[config.mk]
export PLATFORM = ihp-sg13g2
export DESIGN_NAME = sisc_ifetch
export DESIGN_NICKNAME = d
export VERILOG_FILES = /design/src/rtl/sisc_ifetch_pkg.sv /design/src/rtl/sisc_ifetch_wdt.sv /design/src/rtl/sisc_ifetch.sv
export SDC_FILE = /design/constraint.sdc
export NUM_CORES = 1
export LEC_CHECK = 0
export BUFFER_PORTS_ARGS = -buffer_cell sg13g2_buf_2
export CAP_MARGIN = 15
export CELL_PAD_IN_SITES_DETAIL_PLACEMENT = 1
export CELL_PAD_IN_SITES_GLOBAL_PLACEMENT = 2
export CORE_UTILIZATION = 30
export DETAILED_ROUTE_END_ITERATION = 8
export HOLD_SLACK_MARGIN = 0.06
export PLACE_DENSITY_LB_ADDON = 0.12
export SKIP_CTS_REPAIR_TIMING = 1
export SYNTH_ARGS = -nofsm -noshare
export SYNTH_HDL_FRONTEND = slang
export SYNTH_SLANG_ARGS = --single-unit
[constraint.sdc]
create_clock -name CLK -period 1 [get_ports CLK]
set_input_delay 0.05 -clock CLK [delete_from_list [all_inputs] [get_ports CLK]]
set_output_delay 0.05 -clock CLK [all_outputs]
set_load 0.02 [all_outputs]
[src/rtl/sisc_ifetch_pkg.sv]
// Shared definitions for the sisc instruction-fetch unit: opcodes, state encodings, defaults.
`default_nettype none

package sisc_ifetch_pkg;

  localparam int AW_DEFAULT = 16;

  localparam logic [3:0] OP_NOP = 4'h0;
  localparam logic [3:0] OP_HLT = 4'hF;

  typedef enum logic [1:0] {
    IF_IDLE  = 2'd0,
    IF_FETCH = 2'd1,
    IF_ISSUE = 2'd2,
    IF_HALT  = 2'd3
  } if_state_e;

  function automatic logic is_hlt(input logic [31:0] instr);
    return instr[31:28] == OP_HLT;
  endfunction

endpackage

`default_nettype wire

[src/rtl/sisc_ifetch_wdt.sv]
// Fetch watchdog: counts cycles waiting on imem_ack and flags the cycle the count reaches TIMEOUT.
`default_nettype none

module sisc_ifetch_wdt #(
  parameter int TIMEOUT = 15
) (
  input  logic CLK,
  input  logic RST_F,
  input  logic clr_i,
  input  logic en_i,
  output logic expired_o
);

  logic [7:0] count_q;
  logic [7:0] count_d;

  always_comb begin
    count_d = count_q;
    if (clr_i) begin
      count_d = 8'd0;
    end else if (en_i) begin
      count_d = count_q + 8'd1;
    end
  end

  always_ff @(posedge CLK or negedge RST_F) begin
    if (!RST_F) begin
      count_q <= 8'd0;
    end else begin
      count_q <= count_d;
    end
  end

  // Expiry is flagged in the waiting cycle whose increment would reach TIMEOUT,
  // so the owner can still let a same-cycle ack win.
  assign expired_o = (count_q == 8'(TIMEOUT - 1));

endmodule

`default_nettype wire

[src/rtl/sisc_ifetch.sv]
// Instruction fetch/issue unit: owns the PC, fetches from imem, holds IR until the core consumes it.
`default_nettype none

module sisc_ifetch
  import sisc_ifetch_pkg::*;
#(
  parameter int            AW       = AW_DEFAULT,
  parameter logic [AW-1:0] RESET_PC = '0,
  parameter int            TIMEOUT  = 15
) (
  input  logic          CLK,
  input  logic          RST_F,
  output logic          imem_req,
  output logic [AW-1:0] imem_addr,
  input  logic [31:0]   imem_rdata,
  input  logic          imem_ack,
  input  logic          next_instr,
  input  logic          br_taken,
  input  logic [AW-1:0] br_target,
  output logic [31:0]   IR,
  output logic          ir_valid,
  output logic [AW-1:0] pc,
  output logic          halted,
  output logic          fetch_err
);

  if_state_e     state_q, state_d;
  logic [AW-1:0] pc_q, pc_d;
  logic [31:0]   ir_q, ir_d;
  logic          ir_valid_q, ir_valid_d;
  logic          halted_q, halted_d;
  logic          err_q, err_d;
  logic          wdt_clr, wdt_en, wdt_expired;

  sisc_ifetch_wdt #(
    .TIMEOUT (TIMEOUT)
  ) u_wdt (
    .CLK       (CLK),
    .RST_F     (RST_F),
    .clr_i     (wdt_clr),
    .en_i      (wdt_en),
    .expired_o (wdt_expired)
  );

  always_comb begin
    state_d    = state_q;
    pc_d       = pc_q;
    ir_d       = ir_q;
    ir_valid_d = ir_valid_q;
    halted_d   = halted_q;
    err_d      = err_q;
    wdt_clr    = 1'b1;
    wdt_en     = 1'b0;
    case (state_q)
      IF_IDLE: state_d = IF_FETCH;
      IF_FETCH: begin
        wdt_clr = 1'b0;
        if (imem_ack) begin
          ir_d       = imem_rdata;
          ir_valid_d = 1'b1;
          wdt_clr    = 1'b1;
          state_d    = IF_ISSUE;
        end else begin
          wdt_en = 1'b1;
          if (wdt_expired) begin
            err_d    = 1'b1;
            halted_d = 1'b1;
            state_d  = IF_HALT;
          end
        end
      end
      IF_ISSUE: begin
        if (next_instr) begin
          ir_valid_d = 1'b0;
          if (is_hlt(ir_q)) begin
            halted_d = 1'b1;
            state_d  = IF_HALT;
          end else begin
            pc_d    = br_taken ? br_target : pc_q + AW'(1);
            state_d = IF_FETCH;
          end
        end
      end
      default: state_d = IF_HALT;
    endcase
  end

  always_ff @(posedge CLK or negedge RST_F) begin
    if (!RST_F) begin
      state_q    <= IF_IDLE;
      pc_q       <= RESET_PC;
      ir_q       <= {OP_NOP, 28'h0};
      ir_valid_q <= 1'b0;
      halted_q   <= 1'b0;
      err_q      <= 1'b0;
    end else begin
      state_q    <= state_d;
      pc_q       <= pc_d;
      ir_q       <= ir_d;
      ir_valid_q <= ir_valid_d;
      halted_q   <= halted_d;
      err_q      <= err_d;
    end
  end

  assign imem_req  = (state_q == IF_FETCH);
  assign imem_addr = pc_q;
  assign IR        = ir_q;
  assign ir_valid  = ir_valid_q;
  assign pc        = pc_q;
  assign halted    = halted_q;
  assign fetch_err = err_q;

endmodule

`default_nettype wire

# [After elaboration in Yosys (flattened, before gate mapping)]
# Cells that the tools add are included.
[totals] regBits=61 wordCells=50 in_bits=53
[classes] eq_ne=10 add_sub_neg=2 n_bitwise=2 reduce_logical=9 muxes=20
[op_table] cell="$add A16 B1 Y16 const B" n=1
[op_table] cell="$mux W16" n=1
[op_table] cell="$mux W8" n=2
[op_table] cell="$mux W1" n=10
[op_table] cell="$reduce_and A3 Y1" n=3
[op_table] cell="$add A8 B1 Y8 const B" n=1
[op_table] cell="$eq A8 B4 Y1 const B" n=1
[op_table] cell="$mux W2" n=4
[op_table] cell="$ne A2 B2 Y1 const B" n=3
[op_table] cell="$pmux W2 S3" n=1
[op_table] cell="$reduce_and A5 Y1" n=1
[op_table] cell="$eq A4 B4 Y1 const B" n=1
[op_table] cell="$ne A2 B1 Y1 const B" n=2
[op_table] cell="$pmux W1 S2" n=2
[op_table] cell="$reduce_and A2 Y1" n=2
[op_table] cell="$reduce_bool A2 Y1" n=2
[op_table] cell="$ne A3 B1 Y1 const B" n=1
[op_table] cell="$eq A2 B1 Y1 const B" n=1
[op_table] cell="$eq A2 B2 Y1 const B" n=1
[op_table] cell="$logic_not A2 Y1" n=1
[op_table] cell="$not A1 Y1" n=2

# [Logic depth before layout (Yosys ltp)]
# Gate-level depths: netlist of run 1.
[logic_depth] depth_word=4 depth_mapped=5 mapped_depth_nobuf=4

# [By module]
# Synthesis of run 1 repeated with hierarchy kept, for this count alone.
[unflattened] cells_unflattened=285 area_unflattened_um2=5402.9
[by_module_without_submodules] module="sisc_ifetch" instances=1 area_per_inst_um2=4671.7 seq_area_each_um2=2596.4 cells_each=245
[by_module_without_submodules] module="sisc_ifetch_wdt" instances=1 area_per_inst_um2=731.2 seq_area_each_um2=391.9 cells_each=40

# [Least setup slack after synthesis of run 1]
# No wires, ideal clock.
[synth_path] path_type="register to register" startpoint="register pc_q[0], in the netlist imem_addr[0]" endpoint="register pc_q[15], in the netlist imem_addr[15]" arrival_ns=0.969 path_slack_ns=-0.095 synth_period_minus_slack_ns=1.095 setup_time_ns=0.126 stages_incl_launch_ff=6 path_cell_list="dfrbpq_1 nand4_1 buf_2 nor4_2 mux2_1 nand3b_1"
[synth_between] elab_chain_cells=2
[synth_rtl] item="start, declared" line_no="sisc_ifetch.sv:28" source="logic [AW-1:0] pc_q, pc_d;"
[synth_rtl] item="start signal, assigned" line_no="sisc_ifetch.sv:98" source="pc_q <= pc_d;"
[synth_rtl] item="$add A16 B1 Y16" line_no="sisc_ifetch.sv:79" source="pc_d = br_taken ? br_target : pc_q + AW'(1);"
[synth_rtl] item="$mux W16" line_no="sisc_ifetch.sv:79"
# No other way between the ends.
# A chain may end at the register's enable or synchronous reset.

# [Final worst setup path of run 1]
[layout_path] startpoint="register pc_q[10], in the netlist imem_addr[10]" endpoint="register pc_q[13], in the netlist imem_addr[13]"
# Same word-level chain as after synthesis.

==> results of run 1 <==
-- routing by layer --
metal	routed length, µm	up-vias	track usage	part of all wire
Metal1	-	1542	-	-
Metal2	8820	1293	0.168	0.61
Metal3	5640	12	0.0963	0.39
Metal4	70	0	0	0.0048
Metal5	0	-	0	0
-- worst min path at each step --
stage / from / endpoint / slack, ns / cells past startpoint
5_1_grt: br_taken / imem_addr[15] / 0.09 / 4
3_3_place_gp: imem_rdata[9] / IR[9] / 0.24 / 2
2_1_floorplan: RST_F / IR[0] / 0.15 / 0
6_report: br_taken / imem_addr[15] / 0.08 / 4
3_5_place_dp: imem_rdata[27] / IR[27] / 0.24 / 2
4_1_cts: imem_rdata[29] / IR[29] / -0.11 / 2
-- placed cells by master (no fill, tap or decap), drive strengths merged, types with 6 or more instances in the layout --
| cell | Yosys | routed |
|---|---|---|
| nand2 | 10 | 10 |
| nor3 | 8 | 8 |
| buf | 30 | 234 |
| nand4 | 8 | 8 |
| nand2b | 11 | 11 |
| dlygate4sd3 | 0 | 52 |
| dfrbpq | 61 | 61 |
| mux2 | 35 | 35 |
| nand3 | 10 | 10 |
| o21ai | 20 | 20 |
| a22oi | 6 | 6 |
| inv | 9 | 12 |
| nor2 | 21 | 21 |
| nor4 | 12 | 12 |
| a21oi | 8 | 8 |
-- worst max-delay path: cells and delay by family (launching register included) --
family                 cells  cell delay, ns
buffers and inverters      2            0.19
DFF                        1            0.18
and+or+nand+nor            3            0.34
muxes                      1            0.19
-- state kept, by name, indices dropped and copies added (netlist names) --
signal         count
IR                32
u_wdt.count_q      8
imem_addr         16
halted             1
state_q            2
ir_valid           1
fetch_err          1
-- power groups by stage --
stage	Sequential, mW	Combinational, mW	Clock (mW)
after global routing	5.00	3.80	2.28
after CTS	4.91	3.16	2.15
after global placement	4.91	3.13	0
after floorplan	5.46	1.20	0
after detailed placement	4.94	3.14	0
final	4.91	3.50	2.10
-- Yosys cell counts (all sizes together) --
cell | instances | share of area
nor3 | 8 | 0.013
nand2 | 10 | 0.014
nand4 | 8 | 0.016
and2 | 3 | 0.0050
nand3b | 5 | 0.012
inv | 9 | 0.0090
or4 | 1 | 0.0027
nand2b | 11 | 0.018
nor2b | 4 | 0.0067
and3 | 5 | 0.012
a22oi | 6 | 0.012
dfrbpq | 61 | 0.55
xnor2 | 2 | 0.0053
nor2 | 21 | 0.029
nand3 | 10 | 0.017
a221oi | 2 | 0.0053
a21oi | 8 | 0.013
and4 | 4 | 0.011
mux2 | 35 | 0.12
or2 | 1 | 0.0020
xor2 | 5 | 0.013
o21ai | 20 | 0.033
a21o | 1 | 0.0023
buf | 30 | 0.054
nor4 | 12 | 0.030
-- cell families after synthesis --
| kind of cell | Yosys count | synth area share |
|---|---|---|
| AO/OA/AOI/OAI | 37 | 0.0662 |
| XOR/XNOR | 7 | 0.0186 |
| buffers and inverters | 39 | 0.0629 |
| flip-flops | 61 | 0.548 |
| multiplexers | 35 | 0.117 |
| AND/OR/NAND/NOR | 103 | 0.188 |
-- final cells by class --
cell class / instances / area, µm²
fillers: 1201 / 9230
flip-flops and latches: 61 / 3010
repair buffers: 257 / 2800
multi-input cells: 182 / 2200
clock buffers: 29 / 479
inverters: 9 / 49.0
clock inverters: 3 / 16.3
==> key figures, run 1 <==
Status
  – Status: finished with violations
  – Failing checks: max-fanout violations, negative setup slack

Finish
  – Final Core Density: 0.481
  – Share of layout cells above drive strength 1: 0.375
  – Antenna diodes: 0
  – Final non-filler cell total: 541
  – Layout Nets: between 500 and 600
  – Post-route cell area: 0.00855 mm²
  – Area growth syn-to-layout: 56.8%

STA
  – Final setup fails: 4
  – Rel. slew slack: 0.911
  – Max-fanout violation count: 1
  – Max Freq: roughly 0.98 GHz
  – Final Hold Fails: 0
  – Final hold slack: approximately 0.085 ns
  – Final period util: 1.02
  – Skew final: ~0.0039 ns
  – Pins over their slew limit: 0
  – RSZ-0062 raised after global routing: true
  – Setup TNS: -0.0521 ns
  – Final Critical Period: between 1 and 1.5 ns
  – Worst setup margin: -0.0222 ns
  – Least-Margin Pin Slew: 0.223 ns

GRT
  – Initial antenna violation count: 0
  – Largest net degree at the start of global routing: 17
  – GR Overflow Total: 0
  – Total track usage: 0.0640
  – Number of global-route vias before repair: about 3000
  – Global-route wire length before repair: ~21 mm

Pwr
  – Power density over the cells: between 1000 and 1500 mW/mm²
  – Pint: 7.63 mW
  – Combinational power share: 0.333
  – Power share of the clock group: 0.200
  – Tot Pwr: approximately 11 mW
  – VDD IR-drop max: about 0.020 V
  – Reg power frac: 0.467
  – P_leak: between 600 and 700 nW
  – Switching power: 2.89 mW
  – Sw frac: 0.274

Critical path
  – Cells along the critical path: nand4_1, buf_4, buf_2, nor4_2, mux2_1, nand3b_1
  – Setup Crit Path Kind: flop to flop
  – CP endpoint: imem_addr[13]
  – Crit path arrival time: about 1.2 ns
  – Slowest CP cell: mux2_1
  – R2R Path End: imem_addr[13]
  – FF-to-FF Start: imem_addr[10]
  – Critical path endpoint category: flop
  – Worst path required time: approximately 1.2 ns
  – Register-to-Register Path Depth: 6
  – Startpoint types: flop
  – Critical Path Start: imem_addr[10]
  – Reg2Reg Setup Slack: -0.02 ns
  – Largest fanout on the critical path: 5
  – Largest stage delay on the critical path: about 0.19 ns

Placement
  – Dpl cells: about 440
  – Port Buf Inserts: 120
  – Hpwl dp: between 10 and 15 mm
  – Post-place setup slack: -0.0237 ns
  – Gpl congestion: between 0.4 and 0.5
  – Dpl cell area: 0.00686 mm²

Clock tree
  – TritonCTS clock tree: built
  – H-tree levels: 4
  – CTS max path bufs: 2
  – Worst-path clk slew: ~0.030 ns
  – Worst skew pair latency: between 0.3 and 0.4 ns
  – Root buf cell: buf_4
  – Number of CTS-inserted buffers: 17
  – # clock sinks: 61

Synthesis
  – Number of synthesis warnings: 1
  – Post-Syn Area: approximately 0.0055 mm²
  – Synthesized flop and latch total: ~60
  – Cell count after synthesis: approximately 280
  – Number of distinct library cells after synthesis: 32
  – Syn Nets: about 340
  – Sequential share of the synthesized area: 0.548
  – Mean Syn Cell Area: about 19 µm²

Detailed routing
  – DR vias/cell: roughly 5.3
  – TritonRoute pass-1 iters: 4
  – Routed wire per std cell: about 27 µm
  – Final WL: about 15 mm
  – Initial DRC Count: 77
  – DRC Markers: 0
  – Post-DRT Antenna Nets: 0
  – Vias: 2847

Floorplanning
  – Row count: 35
  – Die height: 170 µm
  – Starting Density: 0.307
  – Die extent in x: approximately 170 µm
  – I/O pin total: between 100 and 150
  – Core area: around 0.018 mm²
  – Tapcell count: 0
  – Die Area: 0.0288 mm²

Flow run
  – Max Cap Viol: 0

Min path
  – Hold Path Class: input pin to flop
No activity file was read; power rests on OpenSTA's default activity.
==> run 2: changes to the inputs <==
Clock period 1 ns to 0.85 ns, I/O delays scaled along.
==> key figures, run 2 (synthesized netlist as in run 1, its figures left out) <==
GRT
  – Largest net degree at the start of global routing: 17
  – Global-route wire length before repair: ~21 mm
  – Total track usage: 0.0667
  – Number of global-route vias before repair: between 3000 and 4000
  – Initial antenna violation count: 0
  – GR Overflow Total: 0

Detailed routing
  – Initial DRC Count: 141
  – DR vias/cell: approximately 5.3
  – Routed wire per std cell: between 20 and 30 µm
  – DRC Markers: 0
  – Post-DRT Antenna Nets: 0
  – Final WL: roughly 15 mm
  – Vias: ~2900
  – TritonRoute pass-1 iters: 4

Pwr
  – Power density over the cells: approximately 1400 mW/mm²
  – Combinational power share: 0.363
  – P_leak: 577 nW
  – Sw frac: 0.273
  – Reg power frac: 0.444
  – Power share of the clock group: 0.193
  – Switching power: ~3.6 mW
  – VDD IR-drop max: about 0.012 V
  – Pint: between 9 and 10 mW
  – Tot Pwr: around 13 mW

STA
  – Final hold slack: ~0.047 ns
  – Final Hold Fails: 0
  – Worst setup margin: -0.212 ns
  – Final period util: 1.25
  – Least-Margin Pin Slew: roughly 0.25 ns
  – Final Critical Period: roughly 1.1 ns
  – Skew final: about 0.0042 ns
  – Final setup fails: 60
  – Pins over their slew limit: 0
  – Rel. slew slack: 0.899
  – RSZ-0062 raised after global routing: true
  – Max-fanout violation count: 1
  – Max Freq: about 0.94 GHz
  – Setup TNS: -4.43 ns

Critical path
  – FF-to-FF Start: state_q[0]
  – R2R Path End: imem_addr[10]
  – Startpoint types: flop
  – Worst path required time: roughly 1.0 ns
  – Cells along the critical path: nand3b_1, buf_4, nor2_2, buf_2, mux2_2, a221oi_1
  – Largest stage delay on the critical path: 0.19 ns
  – Reg2Reg Setup Slack: -0.21 ns
  – Critical path endpoint category: flop
  – Crit path arrival time: roughly 1.3 ns
  – Largest fanout on the critical path: 5
  – Slowest CP cell: dfrbpq_2
  – Setup Crit Path Kind: flop to flop
  – Register-to-Register Path Depth: 6

Clock tree
  – TritonCTS clock tree: built
  – Worst-path clk slew: around 0.03 ns
  – Root buf cell: buf_4
  – Worst skew pair latency: about 0.33 ns
  – # clock sinks: roughly 60
  – CTS max path bufs: 2
  – Number of CTS-inserted buffers: 17
  – H-tree levels: 4

Placement
  – Post-place setup slack: -0.222 ns
  – Port Buf Inserts: 120
  – Gpl congestion: 0.497
  – Hpwl dp: 11.1 mm
  – Dpl cells: ~460
  – Dpl cell area: 0.00722 mm²

Floorplanning
  – Row count: 35
  – Core area: 0.0178 mm²
  – Die extent in x: 170 µm
  – Tapcell count: 0
  – Starting Density: 0.307
  – I/O pin total: between 100 and 150
  – Die height: ~170 µm
  – Die Area: 0.0288 mm²

Status
  – Failing checks: max-fanout violations, negative setup slack
  – Status: finished with violations

Min path
  – Hold_sp: br_taken
  – WHS Endpoint: imem_addr[15]
  – Cells on Worst Hold Path: 4
  – Hold Path Class: input pin to flop

Finish
  – Commonest non-fill, non-tap cells in the layout: buf_2 (129), buf_1 (62), dlygate4sd3_1 (51)
  – Post-route cell area: roughly 0.0091 mm²
  – Final Core Density: 0.514
  – Final non-filler cell total: ~560
  – Most common cell after layout, fill and taps aside: buf_2
  – Filler instances: roughly 1200
  – Area growth syn-to-layout: 67.6%
  – Share of layout cells above drive strength 1: 0.418
  – Antenna diodes: 0
  – Flip-flop count of the largest register after layout: 32
  – Layout Nets: approximately 600

Flow run
  – Max Cap Viol: 0
==> run 2: cell count changes in the layout (fill, tap and decap cells not counted), moves of 3 or more <==
cell,delta
buf_2,-11
nor2_1,-8
nor4_1,-3
buf_8,+21
nor4_2,+3
buf_4,+3
nor2_2,+8
==> run 2: per-layer routing <==
metal | part of all wire | vias to the layer above | GRT usage | wire length (µm)
Metal2 | 0.61 | 1345 | 0.177 | 9370
Metal1 | - | 1579 | - | -
Metal5 | 0 | - | 0 | 0
Metal4 | 0.011 | 0 | 0 | 169
Metal3 | 0.38 | 22 | 0.0982 | 5860
==> run 2: how the worst max path moves through the flow <==
stage                             from  slack, ns       endpoint
final                       state_q[0]      -0.21  imem_addr[10]
after global routing      imem_addr[8]      -0.30  imem_addr[15]
after CTS                 imem_addr[7]      -0.23  imem_addr[15]
after detailed placement  imem_addr[3]      -0.22   imem_addr[6]
after global placement    imem_addr[7]      -0.21  imem_addr[15]
after floorplan           imem_addr[7]      -0.15  imem_addr[15]
==> run 2: worst max-delay path: cells and delay by family (launching register included) <==
| kind | cells | cell delay [ns] |
|---|---|---|
| simple gates | 2 | 0.26 |
| flops | 1 | 0.19 |
| mux | 1 | 0.17 |
| compound gates | 1 | 0.09 |
| buf+inv | 2 | 0.22 |
==> run 2: power by group through the flow <==
stage               clock, mW  combinational (mW)  sequential [mW]
floorplan                   0                1.48             6.44
global placement            0                3.93             5.78
detailed placement          0                3.97             5.81
CTS                      2.58                3.99             5.78
global route             2.70                5.08             5.90
finish                   2.51                4.74             5.79
==> run 2: layout make-up <==
cell class	instances	area (µm²)	share of cell area
Sequential cell	61	3010	0.330
Timing Repair Buffer	271	3320	0.363
Clock buffer	29	479	0.0524
Clock inverter	3	16.3	0.00179
Inverter	9	49.0	0.00536
Multi-Input combinational cell	182	2270	0.248
==> run 3: changes to the inputs <==
--- a/constraint.sdc
+++ b/constraint.sdc
@@ -3,2 +3,2 @@
 set_output_delay 0.0425 -clock CLK [all_outputs]
-set_load 0.02 [all_outputs]
+set_load 0.05 [all_outputs]
==> key figures, run 3 (synthesized netlist as in run 1, its figures left out) <==
STA
  – Final Critical Period: 1.08 ns
  – Pins over their slew limit: 0
  – Final setup fails: 60
  – Worst setup margin: -0.229 ns
  – Final Hold Fails: 0
  – Rel. slew slack: 0.924
  – RSZ-0062 raised after global routing: true
  – Max Freq: between 0.9 and 1 GHz
  – Max-fanout violation count: 1
  – Final period util: 1.27
  – Skew final: 0.00524 ns
  – Least-Margin Pin Slew: 0.190 ns

Placement
  – Dpl cells: about 460
  – Hpwl dp: around 11 mm
  – Port Buf Inserts: between 100 and 150
  – Dpl cell area: slightly above 0.007 mm²
  – Gpl congestion: between 0.4 and 0.5

Pwr
  – Combinational power share: 0.447
  – P_leak: about 570 nW
  – Power density over the cells: about 1600 mW/mm²
  – Switching power: slightly below 5 mW
  – Power share of the clock group: 0.165
  – Sw frac: 0.330
  – Reg power frac: 0.388
  – Pint: 10.0 mW
  – VDD IR-drop max: ~0.024 V

Status
  – Failing checks: max-fanout violations, negative setup slack
  – Status: finished with violations

Clock tree
  – CTS max path bufs: 2
  – Number of CTS-inserted buffers: 17
  – Worst skew pair latency: around 0.33 ns
  – # clock sinks: 61
  – TritonCTS clock tree: built
  – Worst-path clk slew: around 0.03 ns
  – Root buf cell: buf_4
  – H-tree levels: 4

Critical path
  – R2R Path End: imem_addr[15]
  – Setup Crit Path Kind: flop to flop
  – Largest fanout on the critical path: 8
  – Register-to-Register Path Depth: 5
  – Startpoint types: flop
  – Crit path arrival time: approximately 1.3 ns
  – FF-to-FF Start: imem_addr[3]
  – Reg2Reg Setup Slack: -0.23 ns
  – Worst path required time: ~1.1 ns
  – Critical path endpoint category: flop

Finish
  – Final non-filler cell total: between 500 and 600
  – Final Core Density: 0.539
  – Area growth syn-to-layout: 75.6%
  – Layout Nets: between 500 and 600
  – Register area: 0.00303 mm²
  – Commonest non-fill, non-tap cells in the layout: buf_2 (102), buf_8 (64), buf_1 (64)
  – Antenna diodes: 0
  – Flip-flop count of the largest register after layout: 32
  – Share of layout cells above drive strength 1: 0.438
  – Most common cell after layout, fill and taps aside: buf_2
  – Filler instances: 1128
  – Footprint of the multi-input gates: between 0.002 and 0.0025 mm²
  – Post-route cell area: approximately 0.0096 mm²

Detailed routing
  – TritonRoute pass-1 iters: 5
  – Routed wire per std cell: roughly 27 µm
  – Vias: 2955
  – Initial DRC Count: between 100 and 150
  – DRC Markers: 0
  – WL Metal2: 9.38 mm
  – Final WL: roughly 15 mm
  – Metal4 wire length: ~110 µm
  – DR vias/cell: around 5.3
  – Metal3 wire length: between 5 and 6 mm
  – Post-DRT Antenna Nets: 0

Floorplanning
  – Die Area: 0.0288 mm²
  – Core area: about 0.018 mm²
  – I/O pin total: between 100 and 150
  – Die extent in x: between 150 and 200 µm
  – Starting Density: 0.307
  – Tapcell count: 0
  – Row count: 35
  – Die height: between 150 and 200 µm

GRT
  – GR peak layer: Metal2
  – Global-route Metal2 utilization: 0.177
  – Largest net degree at the start of global routing: 17
  – Initial antenna violation count: 0
  – Total track usage: 0.0659
  – Global-route wire length before repair: roughly 21 mm
  – GR Util Metal4: 0
  – Number of global-route vias before repair: between 2000 and 3000
  – GR Layer Usage Metal3: 0.0957
  – GR Overflow Total: 0

Min path
  – Hold_sp: br_taken
  – WHS Endpoint: imem_addr[13]
  – Hold Path Class: input pin to flop
  – Cells on Worst Hold Path: 4

Flow run
  – Max Cap Viol: 0
-- run 3: per-layer routing --
layer   vias up  part of all wire
Metal5        -                 0
Metal4        0            0.0071
Metal3       26              0.37
Metal2     1349              0.63
Metal1     1580                 -
-- run 3: metrics by stage --
| stage | total power, mW | worst slack, ns | hold slack (ns) | TNS, ns |
|---|---|---|---|---|
| floorplan | 9.30 | -0.218 | 0.140 | -7.57 |
| global placement | 11.1 | -0.204 | 0.234 | -2.61 |
| detailed placement | 11.1 | -0.296 | 0.237 | -3.19 |
| CTS | 13.6 | -0.306 | -0.117 | -5.08 |
| global route | 15.6 | -0.291 | 0.0603 | -7.89 |
| finish | 15.0 | -0.229 | 0.0606 | -3.98 |
-- run 3: critical path, cell delays in order, from the launching register on --
cell	delay [ns]
dfrbpq_2	0.21
nand4_1	0.12
buf_4	0.12
nor4_2	0.19
mux2_1	0.20
nand3b_1	0.10
-- run 3: worst max-delay path by stage --
stage,startpoint,end,slack (ns),cells past startpoint
6_report,imem_addr[3],imem_addr[15],-0.23,5
5_1_grt,imem_addr[7],imem_addr[13],-0.29,5
4_1_cts,imem_addr[10],imem_addr[12],-0.31,6
3_5_place_dp,imem_addr[10],imem_addr[12],-0.30,6
3_3_place_gp,imem_addr[10],imem_addr[14],-0.20,6
2_1_floorplan,imem_addr[7],imem_addr[15],-0.22,5
-- run 3: cell type report --
class / count / share of cell area
clock buffers: 28 / 0.0493
clock inverters: 3 / 0.00171
inverters: 9 / 0.00512
multi-input cells: 182 / 0.239
flip-flops and latches: 61 / 0.317
repair buffers: 274 / 0.389
-- run 3: power by group through the flow --
stage / clock (mW) / sequential, mW / combinational, mW
6_report: 2.48 / 5.81 / 6.70
5_1_grt: 2.67 / 5.92 / 7.05
4_1_cts: 2.52 / 5.81 / 5.32
3_5_place_dp: 0 / 5.83 / 5.30
3_3_place_gp: 0 / 5.81 / 5.27
2_1_floorplan: 0 / 7.55 / 1.75
